==> config.mk <==
export PLATFORM = ihp-sg13g2
export DESIGN_NAME = truth_table_analyzer
export DESIGN_NICKNAME = d
export VERILOG_FILES = /design/src/rtl/truth_table_analyzer.sv
export SDC_FILE = /design/constraint.sdc
export NUM_CORES = 1
export LEC_CHECK = 0
export BUFFER_PORTS_ARGS = -buffer_cell sg13g2_buf_2
export CAP_MARGIN = 15
export CELL_PAD_IN_SITES_DETAIL_PLACEMENT = 1
export CELL_PAD_IN_SITES_GLOBAL_PLACEMENT = 1
export CORE_MARGIN = 17
export CORE_UTILIZATION = 48
export CTS_CLUSTER_DIAMETER = 80
export DETAILED_ROUTE_END_ITERATION = 16
export PLACE_DENSITY_LB_ADDON = 0.1
export REMOVE_ABC_BUFFERS = 1
export SLEW_MARGIN = 20
export SYNTH_ARGS = -nofsm -noshare
export SYNTH_HDL_FRONTEND = slang
export SYNTH_SLANG_ARGS = --single-unit
==> constraint.sdc <==
create_clock -name clk -period 2.1 [get_ports clk]
set_input_delay 0.42 -clock clk [delete_from_list [all_inputs] [get_ports clk]]
set_output_delay 0.42 -clock clk [all_outputs]
set_load 0.02 [all_outputs]
==> src/rtl/truth_table_analyzer.sv <==
// Captures a 2^N-row truth table one row per accepted beat, then streams minterm indices followed by maxterm indices.
// Latency: one scan row per cycle; out_* are decoded from registered state only. Backpressure: out_ready low holds the presented term.
module truth_table_analyzer #(
    parameter int N = 3
) (
    input  logic         clk,
    input  logic         reset,
    input  logic         in_valid,
    output logic         in_ready,
    input  logic         in_bit,
    output logic         out_valid,
    input  logic         out_ready,
    output logic [N-1:0] out_index,
    output logic         out_kind,
    output logic         out_last,
    output logic         busy,
    output logic [N:0]   ones_count,
    output logic         const_one,
    output logic         const_zero
);

    localparam int             DEPTH     = 1 << N;
    localparam logic [N-1:0]   MAX_ROW   = N'(DEPTH - 1);
    localparam logic [N:0]     LAST_TERM = (N + 1)'(DEPTH - 1);
    localparam logic [N:0]     FULL_CNT  = (N + 1)'(DEPTH);

    typedef enum logic [1:0] {
        CAPTURE  = 2'd0,
        SCAN_MIN = 2'd1,
        SCAN_MAX = 2'd2
    } state_t;

    state_t           state;
    state_t           state_nxt;
    logic [DEPTH-1:0] tbl;
    logic [DEPTH-1:0] tbl_nxt;
    logic [N-1:0]     wr_ptr;
    logic [N-1:0]     ptr;
    logic [N:0]       emitted;
    logic [N:0]       ones_nxt;
    logic             cur_bit;
    logic             accept;
    logic             advance;
    logic             fire;
    logic             row_last;
    logic             ptr_last;

    always_comb begin
        in_ready  = (state == CAPTURE);
        busy      = (state != CAPTURE);
        cur_bit   = tbl[ptr];
        out_valid = ((state == SCAN_MIN) && cur_bit) || ((state == SCAN_MAX) && !cur_bit);
        out_kind  = out_valid && (state == SCAN_MIN);
        out_index = out_valid ? ptr : '0;
        out_last  = out_valid && (emitted == LAST_TERM);
        fire      = out_valid && out_ready;
        // Rows that do not match the current scan kind are skipped without waiting on the consumer.
        advance   = busy && (!out_valid || out_ready);
        accept    = in_ready && in_valid;
        row_last  = (wr_ptr == MAX_ROW);
        ptr_last  = (ptr == MAX_ROW);
    end

    // Status is computed on the table as it will look after the final row lands.
    always_comb begin
        tbl_nxt         = tbl;
        tbl_nxt[wr_ptr] = in_bit;
        ones_nxt        = '0;
        for (int i = 0; i < DEPTH; i++) begin
            ones_nxt = ones_nxt + (N + 1)'(tbl_nxt[i]);
        end
    end

    always_comb begin
        state_nxt = state;
        case (state)
            CAPTURE:  if (accept && row_last) state_nxt = SCAN_MIN;
            SCAN_MIN: if (advance && ptr_last) state_nxt = SCAN_MAX;
            SCAN_MAX: if (advance && ptr_last) state_nxt = CAPTURE;
            default:  state_nxt = CAPTURE;
        endcase
    end

    always_ff @(posedge clk) begin
        if (reset) begin
            state <= CAPTURE;
        end else begin
            state <= state_nxt;
        end
    end

    always_ff @(posedge clk) begin
        if (reset) begin
            wr_ptr     <= '0;
            ptr        <= '0;
            emitted    <= '0;
            ones_count <= '0;
            const_one  <= 1'b0;
            const_zero <= 1'b0;
        end else begin
            if (accept) begin
                tbl    <= tbl_nxt;
                wr_ptr <= wr_ptr + N'(1);
                if (row_last) begin
                    ones_count <= ones_nxt;
                    const_one  <= (ones_nxt == FULL_CNT);
                    const_zero <= (ones_nxt == '0);
                    ptr        <= '0;
                    wr_ptr     <= '0;
                    emitted    <= '0;
                end
            end
            // ptr wraps to zero naturally when the last row of each scan advances.
            if (advance) begin
                ptr <= ptr + N'(1);
            end
            if (fire) begin
                emitted <= emitted + (N + 1)'(1);
            end
        end
    end

endmodule

==> summary.md, run 1 <==
| Metric | Value |
|---|---|
| Vias/cell | `5.86` |
| Tmin final | `1.86 ns` |
| Clock buffer depth | `2` |
| Fraction of layout cells with a size suffix above 1 | `9.03%` |
| Setup_tns | `0 ns` |
| Die Area | `0.0150 mm2` |
| First-iteration detailed-routing DRC count | `76` |
| Site Rows | `22` |
| Core area | `0.00730 mm2` |
| DP Wirelength | `5740 um` |
| # diodes | `0` |
| CTS tree | `built` |
| DRT Wirelength | `7060 um` |
| Clock root buffer | `buf_4` |
| Synth unique cells | `34` |
| CTS Sinks | `25` |
| Placed cell count | `302` |
| Final instance area | `0.00410 mm2` |
| Slew HR | `88.8%` |
| Die span in y | `122 um` |
| Worst setup SP type | `flip-flop` |
| R2R Setup Slk | `0.27 ns` |
| Synthesis-to-layout area growth | `9.29%` |
| Tcrit/Tclk final | `88.4%` |
| Place WS | `0.137 ns` |
| CTS clk-pin slew, worst paths | `0.05 ns` |
| CP Cell Sequence | `mux4_1, mux2_1, mux2_1, buf_1, and2_1, buf_2` |
| Worst path most repeated cell | `mux2_1` |
| Tap Cells | `0` |
| Initial Util | `51.3%` |
| Worst-Skew Late Latency | `0.19 ns` |
| Placed cell areas | `0.00401 mm2` |
| CP max FO | `8` |
| Pre-antenna DRT Iters | `4` |
| Max-fanout violation count | `0` |
| Cell leakage power | `181 nW` |
| Final hold violations | `0` |
| Reg2Reg Capture Point | `ones_count[2]$_SDFFE_PP0P_` |
| HP Class | `reg -> reg` |
| Post-route DRC | `0` |
| Initial antenna violation count | `0` |
| Max incr delay on CP | `0.29 ns` |
| Postcts setup bufs | `0` |
| First-pass GRT wire length | `11600 um` |
| Critical-path top delay cell | `dfrbpq_1` |
| Crit path kind | `reg -> out` |
| Final worst slack | `0.243 ns` |
| Ports | `19` |
| Cells on worst reg2reg path | `9` |
| Routed len/inst | `22.8 um` |
| MaxCap Viol Count | `0` |
| Max Clock Freq | `538 MHz` |
| Antenna Nets Post-Route | `0` |
| Filler instances | `541` |
| Crit path arrival time | `1.44 ns` |
| Register area share after synthesis | `32.7%` |
| Gr ovfl total | `0` |
| Largest net degree at the start of global routing | `9` |
| Post-CTS resize count | `0` |
| Fin Clk Skew | `0.00182 ns` |
| Post-Layout Cell Count | `310` |
| VDD IR-drop max | `2.35 mV` |
| TritonCTS Buffers | `5` |
| Setup crit start | `ptr[0]$_SDFFE_PP0P_` |
| Required @ worst endpoint | `1.68 ns` |
| Mapped Avg Cell Area | `14.1 um2` |
| Port Buffers | `18` |
| YS warnings | `1` |
| Power Dens Cells | `298 mW/mm2` |
| Cells after synthesis | `266` |
| Vias post-DR | `1816` |
| FF+latch count, synth | `25` |
| Nets@finish | `314` |
| H-tree depth | `2` |
| Total GRT Usage | `6.78%` |
| Die Wd | `122 um` |
| GP Congestion | `0.444` |
| Slew Limit Fails | `0` |
| Status | `complete, no violations` |
| Final setup fails | `0` |
| Worst r2r src | `wr_ptr[0]$_SDFFE_PP0P_` |
| Hold buffer count at CTS | `0` |
| RSZ-0062 raised after global routing | `false` |
| Worst-Margin Slew | `0.280 ns` |
| Cell area after synthesis | `0.00375 mm2` |
| Worst setup path end | `out_index[1]` |
| Crit. End Element | `primary output` |
| Number of global-route vias before repair | `1942` |
cell usage in the layout (no fill, tap or decap), types with 8 or more instances in the layout:
cell      instances
nand2_1          27
nor2b_1           8
buf_1            13
nor3_1            9
mux2_1           17
a21oi_1          18
tiehi            25
dfrbpq_1         25
nand3_1          17
inv_1            13
o21ai_1          14
buf_2            19
nor2_1           22
xnor2_1           9
stage by stage:
step                utilization (%)  hold slack [ns]  total power, mW
floorplan                         -            0.283            0.953
global placement               54.9            0.273             1.02
detailed placement             54.9            0.291             1.03
CTS                            56.1            0.304             1.23
global route                   56.1            0.323             1.28
finish                         56.1            0.298             1.22
worst min-delay path by stage:
stage	endpoint	start	slack (ns)	cells past startpoint
after floorplan	emitted[2]$_SDFFE_PP0P_	emitted[2]$_SDFFE_PP0P_	0.28	2
after CTS	ones_count[0]$_SDFFE_PP0P_	ones_count[0]$_SDFFE_PP0P_	0.30	2
after global placement	ones_count[0]$_SDFFE_PP0P_	ones_count[0]$_SDFFE_PP0P_	0.27	2
final	ones_count[0]$_SDFFE_PP0P_	ones_count[0]$_SDFFE_PP0P_	0.30	2
after global routing	ones_count[1]$_SDFFE_PP0P_	ones_count[1]$_SDFFE_PP0P_	0.32	2
after detailed placement	ones_count[0]$_SDFFE_PP0P_	ones_count[0]$_SDFFE_PP0P_	0.29	2
per-layer routing:
metal | wire length [um] | up-vias | global-route usage (%)
Metal4 | 29 | 0 | 0
Metal3 | 2920 | 10 | 10.1
Metal5 | 0 | - | 0
Metal1 | - | 1008 | -
Metal2 | 4110 | 798 | 17.9
sequential cells by signal, summed over array words and instances, names as in the netlist:
signal and cells:
const_zero 1, emitted 4, ones_count 4, ptr 3
state 2, tbl 8, wr_ptr 3
area by class of cell:
type	instances	area, um2	share of cell area, %
clock inverter	3	16.3	0.399
sequential	25	1220	29.9
multi-input combinational	210	2280	55.7
inverter	10	54.4	1.33
clock buffer	5	72.6	1.77
tie	25	181	4.43
timing repair buffer	32	267	6.51
synth_stat cells:
library cell | instances | area share [%]
nor3_2 | 1 | 0.44
nor2b_1 | 8 | 1.9
buf_2 | 2 | 0.48
tiehi | 1 | 0.19
nand4_1 | 6 | 1.7
xor2_1 | 7 | 2.7
a221oi_1 | 4 | 1.5
or3_1 | 4 | 1.4
a22oi_1 | 4 | 1.2
mux2_2 | 1 | 0.53
nor4_2 | 1 | 0.58
or4_1 | 3 | 1.2
dfrbpq_1 | 25 | 33
mux2_1 | 17 | 8.2
mux4_1 | 2 | 2.0
a21o_1 | 5 | 1.7
nand3_1 | 17 | 4.1
nand2b_1 | 6 | 1.5
buf_8 | 2 | 1.3
and4_1 | 1 | 0.39
nor4_1 | 3 | 0.87
nand3b_1 | 5 | 1.7
xnor2_1 | 9 | 3.5
buf_1 | 16 | 3.1
and2_1 | 7 | 1.7
nor3_1 | 9 | 2.2
or2_1 | 4 | 0.97
nor2_1 | 22 | 4.3
nor2_2 | 1 | 0.29
inv_1 | 10 | 1.5
o21ai_1 | 14 | 3.4
nand2_1 | 27 | 5.2
a21oi_1 | 18 | 4.4
and3_1 | 4 | 1.4
cells by family (layout without fill, tap and decap cells):
family                 Yosys count  after routing  synth area share [%]
flip-flops                      25             25                  32.7
buffers and inverters           30             50                  6.29
XOR/XNOR                        16             16                  6.20
AO/OA/AOI/OAI                   45             45                  12.1
AND/OR/NAND/NOR                129            129                  31.7
other                            1             25                 0.194
multiplexers                    20             20                  10.8
critical path: cells and delay by family, from the launching register on:
kind                   cells  cell delay, ns
DFF                        1            0.29
buffers and inverters      2            0.25
muxes                      3            0.59
and+or+nand+nor            1            0.11
power by group:
group / switching (mW) / total, mW / internal (mW)
registers: 0.0300 / 0.706 / 0.676
logic: 0.174 / 0.314 / 0.140
clock network: 0.107 / 0.200 / 0.0924
No activity file was read; power rests on OpenSTA's default activity.
==> inputs of run 2 (changes only) <==
CORE_UTILIZATION = 50   (was 48)
SLEW_MARGIN = 30   (was 20)
TNS_END_PERCENT = 100   (was unset)
clock period = 2.25 ns   (was 2.1 ns; I/O delays follow)
==> run 2 against run 1 <==
Effect of this change: sequential power down 6.9%; final cell count unchanged; total power fell by 6.1%; worst setup slack gained 0.088 ns; register-to-register slack better by 0.06 ns; combinational power down 5%; largest cell class unchanged.
==> summary.md, run 2 (same netlist as run 1, synthesis figures left out) <==
| Metric | Value |
|---|---|
| Total GRT Usage | `7.08% (+0.30 points)` |
| CTS Sinks | `25 (unchanged)` |
| Largest net degree at the start of global routing | `9 (unchanged)` |
| DRT Wirelength | `7230 um (+2.4%)` |
| Post-CTS resize count | `0 (unchanged)` |
| Internal power | `0.848 mW (-6.7%)` |
| Comb pwr share | `26.1% (+0.3 points)` |
| Hold EP | `const_zero$_SDFFE_PP0P_` |
| Crit path kind | `reg -> reg` |
| Metal2 wire length | `4170 um (+1.3%)` |
| R2R Setup Slk | `0.33 ns (+0.06 ns)` |
| Worst setup SP type | `flip-flop` |
| Fin Clk Skew | `0.0102 ns (+0.00839 ns)` |
| Filler instances | `535 (-1.1%)` |
| Sw frac | `26.0% (+0.45 points)` |
| Synthesis-to-layout area growth | `9.29% (unchanged)` |
| RSZ-0062 raised after global routing | `false` |
| # diodes | `0 (unchanged)` |
| MaxCap Viol Count | `0 (unchanged)` |
| Sw power | `0.298 mW (-4.4%)` |
| VDD IR-drop max | `1.64 mV (-30%)` |
| Largest register by flop count | `tbl` |
| Ports | `19 (unchanged)` |
| H-tree depth | `2 (unchanged)` |
| Setup_tns | `0 ns (unchanged)` |
| Crit. End Element | `flip-flop` |
| First-pass GRT wire length | `11900 um (+2.6%)` |
| CP Cell Sequence | `buf_2, nand3b_1, mux2_2, nor4_2, nor2_2, mux2_1, nor3_2, or3_1, nand4_1` |
| GP Congestion | `0.453 (+2.0%)` |
| Most frequent cells in the layout | `nand2_1, dfrbpq_1, tiehi, nor2_1, buf_2` |
| Routed len/inst | `23.3 um (+2.4%)` |
| Max Clock Freq | `521 MHz` |
| Nets@finish | `314 (unchanged)` |
| Vias/cell | `6.18 (+5.5%)` |
| Max FFs per register | `8 (unchanged)` |
| Sequential power share | `57.4% (-0.5 points)` |
| Vias post-DR | `1915 (+5.5%)` |
| Metal3 Wirelength | `2970 um (+1.9%)` |
| CTS clk-pin slew, worst paths | `0.06 ns (about the same)` |
| Cell leakage power | `170 nW (-6.3%)` |
| Reg2Reg Capture Point | `ones_count[2]$_SDFFE_PP0P_` |
| Gr ovfl total | `0 (unchanged)` |
| Antenna Nets Post-Route | `0 (unchanged)` |
| Clock power share | `16.6% (+0.2 points)` |
| DP Wirelength | `5870 um (+2.2%)` |
| Commonest non-fill, non-tap cell in the layout | `nand2_1` |
| Placed cell areas | `0.00401 mm2 (unchanged)` |
| Hold depth | `2 (unchanged)` |
| Regs by FF count | `tbl (8), emitted (4), ones_count (4)` |
| Slew HR | `87.4% (-1.4 points)` |
| First-iteration detailed-routing DRC count | `69 (-9.2%)` |
| Tcrit/Tclk final | `85.3%` |
| TritonCTS Buffers | `5 (unchanged)` |
| Crit path arrival time | `1.98 ns (+0.54 ns)` |
| Status | `complete, no violations` |
| Initial Util | `52.5% (+1.1 points)` |
| Power Dens Cells | `280 mW/mm2 (-6.1%)` |
| FF+latch area | `0.00122 mm2 (unchanged)` |
| Required @ worst endpoint | `2.31 ns (+0.63 ns)` |
| Final setup fails | `0 (unchanged)` |
| Worst Hold Launch | `const_zero$_SDFFE_PP0P_` |
| Critical-path top delay cell | `dfrbpq_1` |
| Clock root buffer | `buf_4` |
| Pre-antenna DRT Iters | `4 (unchanged)` |
| Worst r2r src | `wr_ptr[0]$_SDFFE_PP0P_` |
| Fraction of layout cells with a size suffix above 1 | `9.03% (unchanged)` |
| Worst-Skew Late Latency | `0.20 ns (about the same)` |
| CP max FO | `8 (unchanged)` |
| Tap Cells | `0 (unchanged)` |
| Postcts setup bufs | `0 (unchanged)` |
| Max-fanout violation count | `0 (unchanged)` |
| Initial antenna violation count | `0 (unchanged)` |
| Site Rows | `22 (unchanged)` |
| CTS tree | `built` |
| Die Wd | `121 um (-1.5%)` |
| Clock buffer depth | `2 (unchanged)` |
| Final hold violations | `0 (unchanged)` |
| Hold buffer count at CTS | `0 (unchanged)` |
| Cells on worst reg2reg path | `9 (unchanged)` |
| Tmin final | `1.92 ns` |
| Worst-Margin Slew | `0.316 ns (+0.0359 ns)` |
| Die Area | `0.0145 mm2 (-2.9%)` |
| Die span in y | `121 um (-1.5%)` |
| Number of global-route vias before repair | `2018 (+3.9%)` |
| Final instance area | `0.00410 mm2 (unchanged)` |
| Metal4 Wirelength | `87 um (+200%)` |
| Core area | `0.00715 mm2 (-2.2%)` |
| Max incr delay on CP | `0.24 ns (-0.05 ns)` |
| HP Class | `reg -> reg` |
| Multi-input logic area | `0.00228 mm2 (unchanged)` |
| Slew Limit Fails | `0 (unchanged)` |
| Post-route DRC | `0 (unchanged)` |
| Port Buffers | `18 (unchanged)` |
run 2: per-layer routing:
layer   vias up  share of wire [%]  global-route usage [%]
Metal1     1010                  -                       -
Metal2      881                 58                    18.5
Metal4        0                1.2                       0
Metal3       24                 41                    10.7
Metal5        -                  0                       0
run 2: critical path: cells and delay by family, from the launching register on:
family / cells / cell delay, ns
buffers and inverters: 1 / 0.15
flip-flops: 1 / 0.24
multiplexers: 2 / 0.41
AND/OR/NAND/NOR: 6 / 0.97
run 2: through the flow:
step / power (mW) / setup slack, ns / instances / utilization (%) / hold WS, ns
floorplan: 0.890 / 0.586 / 270 / - / 0.283
global placement: 0.955 / 0.264 / 302 / 56.1 / 0.273
detailed placement: 0.960 / 0.214 / 302 / 56.1 / 0.288
CTS: 1.15 / 0.319 / 310 / 57.3 / 0.300
global route: 1.20 / 0.160 / 310 / 57.3 / 0.315
finish: 1.15 / 0.331 / 310 / 57.3 / 0.294
run 2: layout make-up:
cell class,count,area share (%)
Tie cell,25,4.43
Multi-Input combinational cell,210,55.7
Clock inverter,3,0.399
Sequential cell,25,29.9
Inverter,10,1.33
Clock buffer,5,1.77
Timing Repair Buffer,32,6.51
run 2: worst max path at each step:
stage / to / depth (start not counted) / startpoint
after floorplan: const_zero$_SDFFE_PP0P_ / 8 / wr_ptr[0]$_SDFFE_PP0P_
after global placement: ones_count[2]$_SDFFE_PP0P_ / 9 / in_bit
after detailed placement: ones_count[2]$_SDFFE_PP0P_ / 11 / in_bit
after CTS: out_index[0] / 6 / ptr[0]$_SDFFE_PP0P_
after global routing: ones_count[2]$_SDFFE_PP0P_ / 9 / wr_ptr[0]$_SDFFE_PP0P_
final: ones_count[2]$_SDFFE_PP0P_ / 9 / wr_ptr[0]$_SDFFE_PP0P_
run 2: power by group through the flow:
stage	registers, mW	clock network [mW]	logic, mW
2_1_floorplan	0.659	0	0.231
3_3_place_gp	0.666	0	0.289
3_5_place_dp	0.666	0	0.295
4_1_cts	0.657	0.194	0.296
5_1_grt	0.659	0.210	0.330
6_report	0.657	0.190	0.298
==> inputs of run 3 (changes only) <==
CORE_ASPECT_RATIO = 0.75   (was unset)
==> run 3 against run 2 <==
Effect of this change: critical path depth is 2 lower; via count is 2.3% lower; worst hold slack improved by 0.0011 ns; final cell count unchanged; sequential cell count unchanged; register-to-register slack about the same; non-clock buffer count did not move; clock skew decreased by 0.0040 ns; sequential power is essentially flat.
==> summary.md, run 3 (same netlist as run 1, synthesis figures left out) <==
| Metric | Value |
|---|---|
| Status | `complete, no violations` |
| Port Buffers | `18 (unchanged)` |
| Post-CTS resize count | `0 (unchanged)` |
| Routed len/inst | `23.5 um (+0.82%)` |
| Initial antenna violation count | `0 (unchanged)` |
| Tcrit/Tclk final | `87.4% (+2.1 points)` |
| H-tree depth | `2 (unchanged)` |
| VDD IR-drop max | `2.29 mV (+40%)` |
| Largest register by flop count | `tbl` |
| Synthesis-to-layout area growth | `9.24% (about the same)` |
| TritonCTS Buffers | `5 (unchanged)` |
| Die Wd | `134 um (+11%)` |
| Antenna Nets Post-Route | `0 (unchanged)` |
| CP Cell Sequence | `mux4_1, mux2_1, mux2_1, buf_1, inv_1, nor3_1, buf_2` |
| Worst-Margin Slew | `0.302 ns (-0.0145 ns)` |
| Setup crit start | `ptr[0]$_SDFFE_PP0P_` |
| Postcts setup bufs | `0 (unchanged)` |
| Buf+Inv Stages, Crit Path | `3 (+2)` |
| Crit path arrival time | `1.52 ns (-0.46 ns)` |
| PnR Total Power | `1.15 mW (about the same)` |
| Total GRT Usage | `7.10% (+0.018 points)` |
| CP max FO | `8 (unchanged)` |
| Worst setup SP type | `flip-flop` |
| CP Depth | `7 (-2)` |
| Largest net degree at the start of global routing | `9 (unchanged)` |
| Cell leakage power | `171 nW (+0.65%)` |
| Power Dens Cells | `280 mW/mm2 (+0.10%)` |
| Gr ovfl total | `0 (unchanged)` |
| Placed cell count | `302 (unchanged)` |
| Worst-Skew Late Latency | `0.20 ns (about the same)` |
| Vias post-DR | `1870 (-2.3%)` |
| CTS clk-pin slew, worst paths | `0.05 ns (about the same)` |
| DRT Wirelength | `7280 um (+0.82%)` |
| FF+latch area | `0.00122 mm2 (unchanged)` |
| Max FFs per register | `8 (unchanged)` |
| Delay-heaviest family, CP | `multiplexers` |
| RSZ-0062 raised after global routing | `false` |
| Crit path kind | `reg -> out` |
| Slew Limit Fails | `0 (unchanged)` |
| Initial Util | `52.5% (+0.067 points)` |
| R2R Setup Slk | `0.32 ns (about the same)` |
| Number of global-route vias before repair | `1985 (-1.6%)` |
| Setup_tns | `0 ns (unchanged)` |
| Pre-antenna DRT Iters | `4 (unchanged)` |
| Fraction of layout cells with a size suffix above 1 | `8.71% (-0.32 points)` |
| Most frequent cells in the layout | `nand2_1, dfrbpq_1, tiehi, nor2_1` |
| Regs by FF count | `tbl (8), emitted (4), ones_count (4)` |
| Ports | `19 (unchanged)` |
| Max Clock Freq | `508 MHz (-2.4%)` |
| Post-Layout Cell Count | `310 (unchanged)` |
| Vias/cell | `6.03 (-2.3%)` |
| Clock buffer depth | `2 (unchanged)` |
| HP Class | `reg -> reg` |
| First-iteration detailed-routing DRC count | `92 (+33%)` |
| Fin Clk Skew | `0.00616 ns (-0.00405 ns)` |
| Required @ worst endpoint | `1.80 ns (-0.51 ns)` |
| Max-fanout violation count | `0 (unchanged)` |
| Max incr delay on CP | `0.30 ns (+0.06 ns)` |
| Reg2Reg Capture Point | `const_zero$_SDFFE_PP0P_` |
| Nets@finish | `314 (unchanged)` |
| Tap Cells | `0 (unchanged)` |
| MaxCap Viol Count | `0 (unchanged)` |
| Slew HR | `88.0% (+0.58 points)` |
| # diodes | `0 (unchanged)` |
| Multi-input logic area | `0.00228 mm2 (unchanged)` |
| First-pass GRT wire length | `12300 um (+3.3%)` |
| Die Area | `0.0146 mm2 (+0.42%)` |
| Worst r2r src | `wr_ptr[0]$_SDFFE_PP0P_` |
| Core area | `0.00714 mm2 (-0.13%)` |
| DP Wirelength | `5880 um (+0.26%)` |
| Crit. End Element | `primary output` |
| Worst setup path end | `out_last` |
| Clock root buffer | `buf_4` |
| Cells on worst reg2reg path | `9 (unchanged)` |
| Hold buffer count at CTS | `0 (unchanged)` |
| Final hold violations | `0 (unchanged)` |
| Worst path most repeated cell | `mux2_1` |
| Post-route DRC | `0 (unchanged)` |
| GP Congestion | `0.436 (-3.9%)` |
| Site Rows | `19 (-14%)` |
| Filler instances | `525 (-1.9%)` |
| CTS Sinks | `25 (unchanged)` |
| CTS tree | `built` |
| Critical-path top delay cell | `dfrbpq_1` |
| Commonest non-fill, non-tap cell in the layout | `nand2_1` |
| Tmin final | `1.97 ns (+0.0476 ns)` |
| Final setup fails | `0 (unchanged)` |
| Die span in y | `109 um (-9.6%)` |
==> run 3: per-layer routing <==
metal | GRT usage, % | routed length (um) | vias up | share of wire, %
Metal4 | 0 | 37 | 0 | 0.51
Metal3 | 11.9 | 3440 | 15 | 47
Metal1 | - | - | 1010 | -
Metal2 | 17.0 | 3810 | 845 | 52
Metal5 | 0 | 0 | - | 0
==> run 3: report_power, final <==
part           switching (mW)  total, mW  internal [mW]
clock                   0.105      0.192         0.0864
combinational           0.165      0.295          0.130
sequential             0.0289      0.659          0.630
==> run 3: through the flow <==
stage	instance area, um2	hold slack (ns)	setup WS [ns]	utilization [%]
2_1_floorplan	3740	0.283	0.586	-
3_5_place_dp	4010	0.279	0.254	56.1
3_3_place_gp	4010	0.282	0.311	56.1
5_1_grt	4100	0.304	0.134	57.4
4_1_cts	4100	0.295	0.277	57.4
6_report	4100	0.295	0.283	57.4
==> run 3: how the worst min path moves through the flow <==
stage,start,endpoint,slack [ns],cells after the start
floorplan,emitted[2]$_SDFFE_PP0P_,emitted[2]$_SDFFE_PP0P_,0.28,2
global placement,ones_count[0]$_SDFFE_PP0P_,ones_count[0]$_SDFFE_PP0P_,0.28,2
detailed placement,ones_count[0]$_SDFFE_PP0P_,ones_count[0]$_SDFFE_PP0P_,0.28,2
CTS,ones_count[0]$_SDFFE_PP0P_,ones_count[0]$_SDFFE_PP0P_,0.29,2
global route,ones_count[0]$_SDFFE_PP0P_,ones_count[0]$_SDFFE_PP0P_,0.30,2
finish,ones_count[0]$_SDFFE_PP0P_,ones_count[0]$_SDFFE_PP0P_,0.30,2
==> run 3: area by class of cell <==
class	count	share of cell area, %
multi-input cells	210	55.7
tie cells	25	4.43
inverters	10	1.33
flip-flops and latches	25	29.9
repair buffers	32	6.47
clock inverters	3	0.399
clock buffers	5	1.77
==> run 3: tightest hold or removal path: stages (launching register included) <==
cell,delay [ns]
dfrbpq_1,0.19
nand2_1,0.04
o21ai_1,0.04
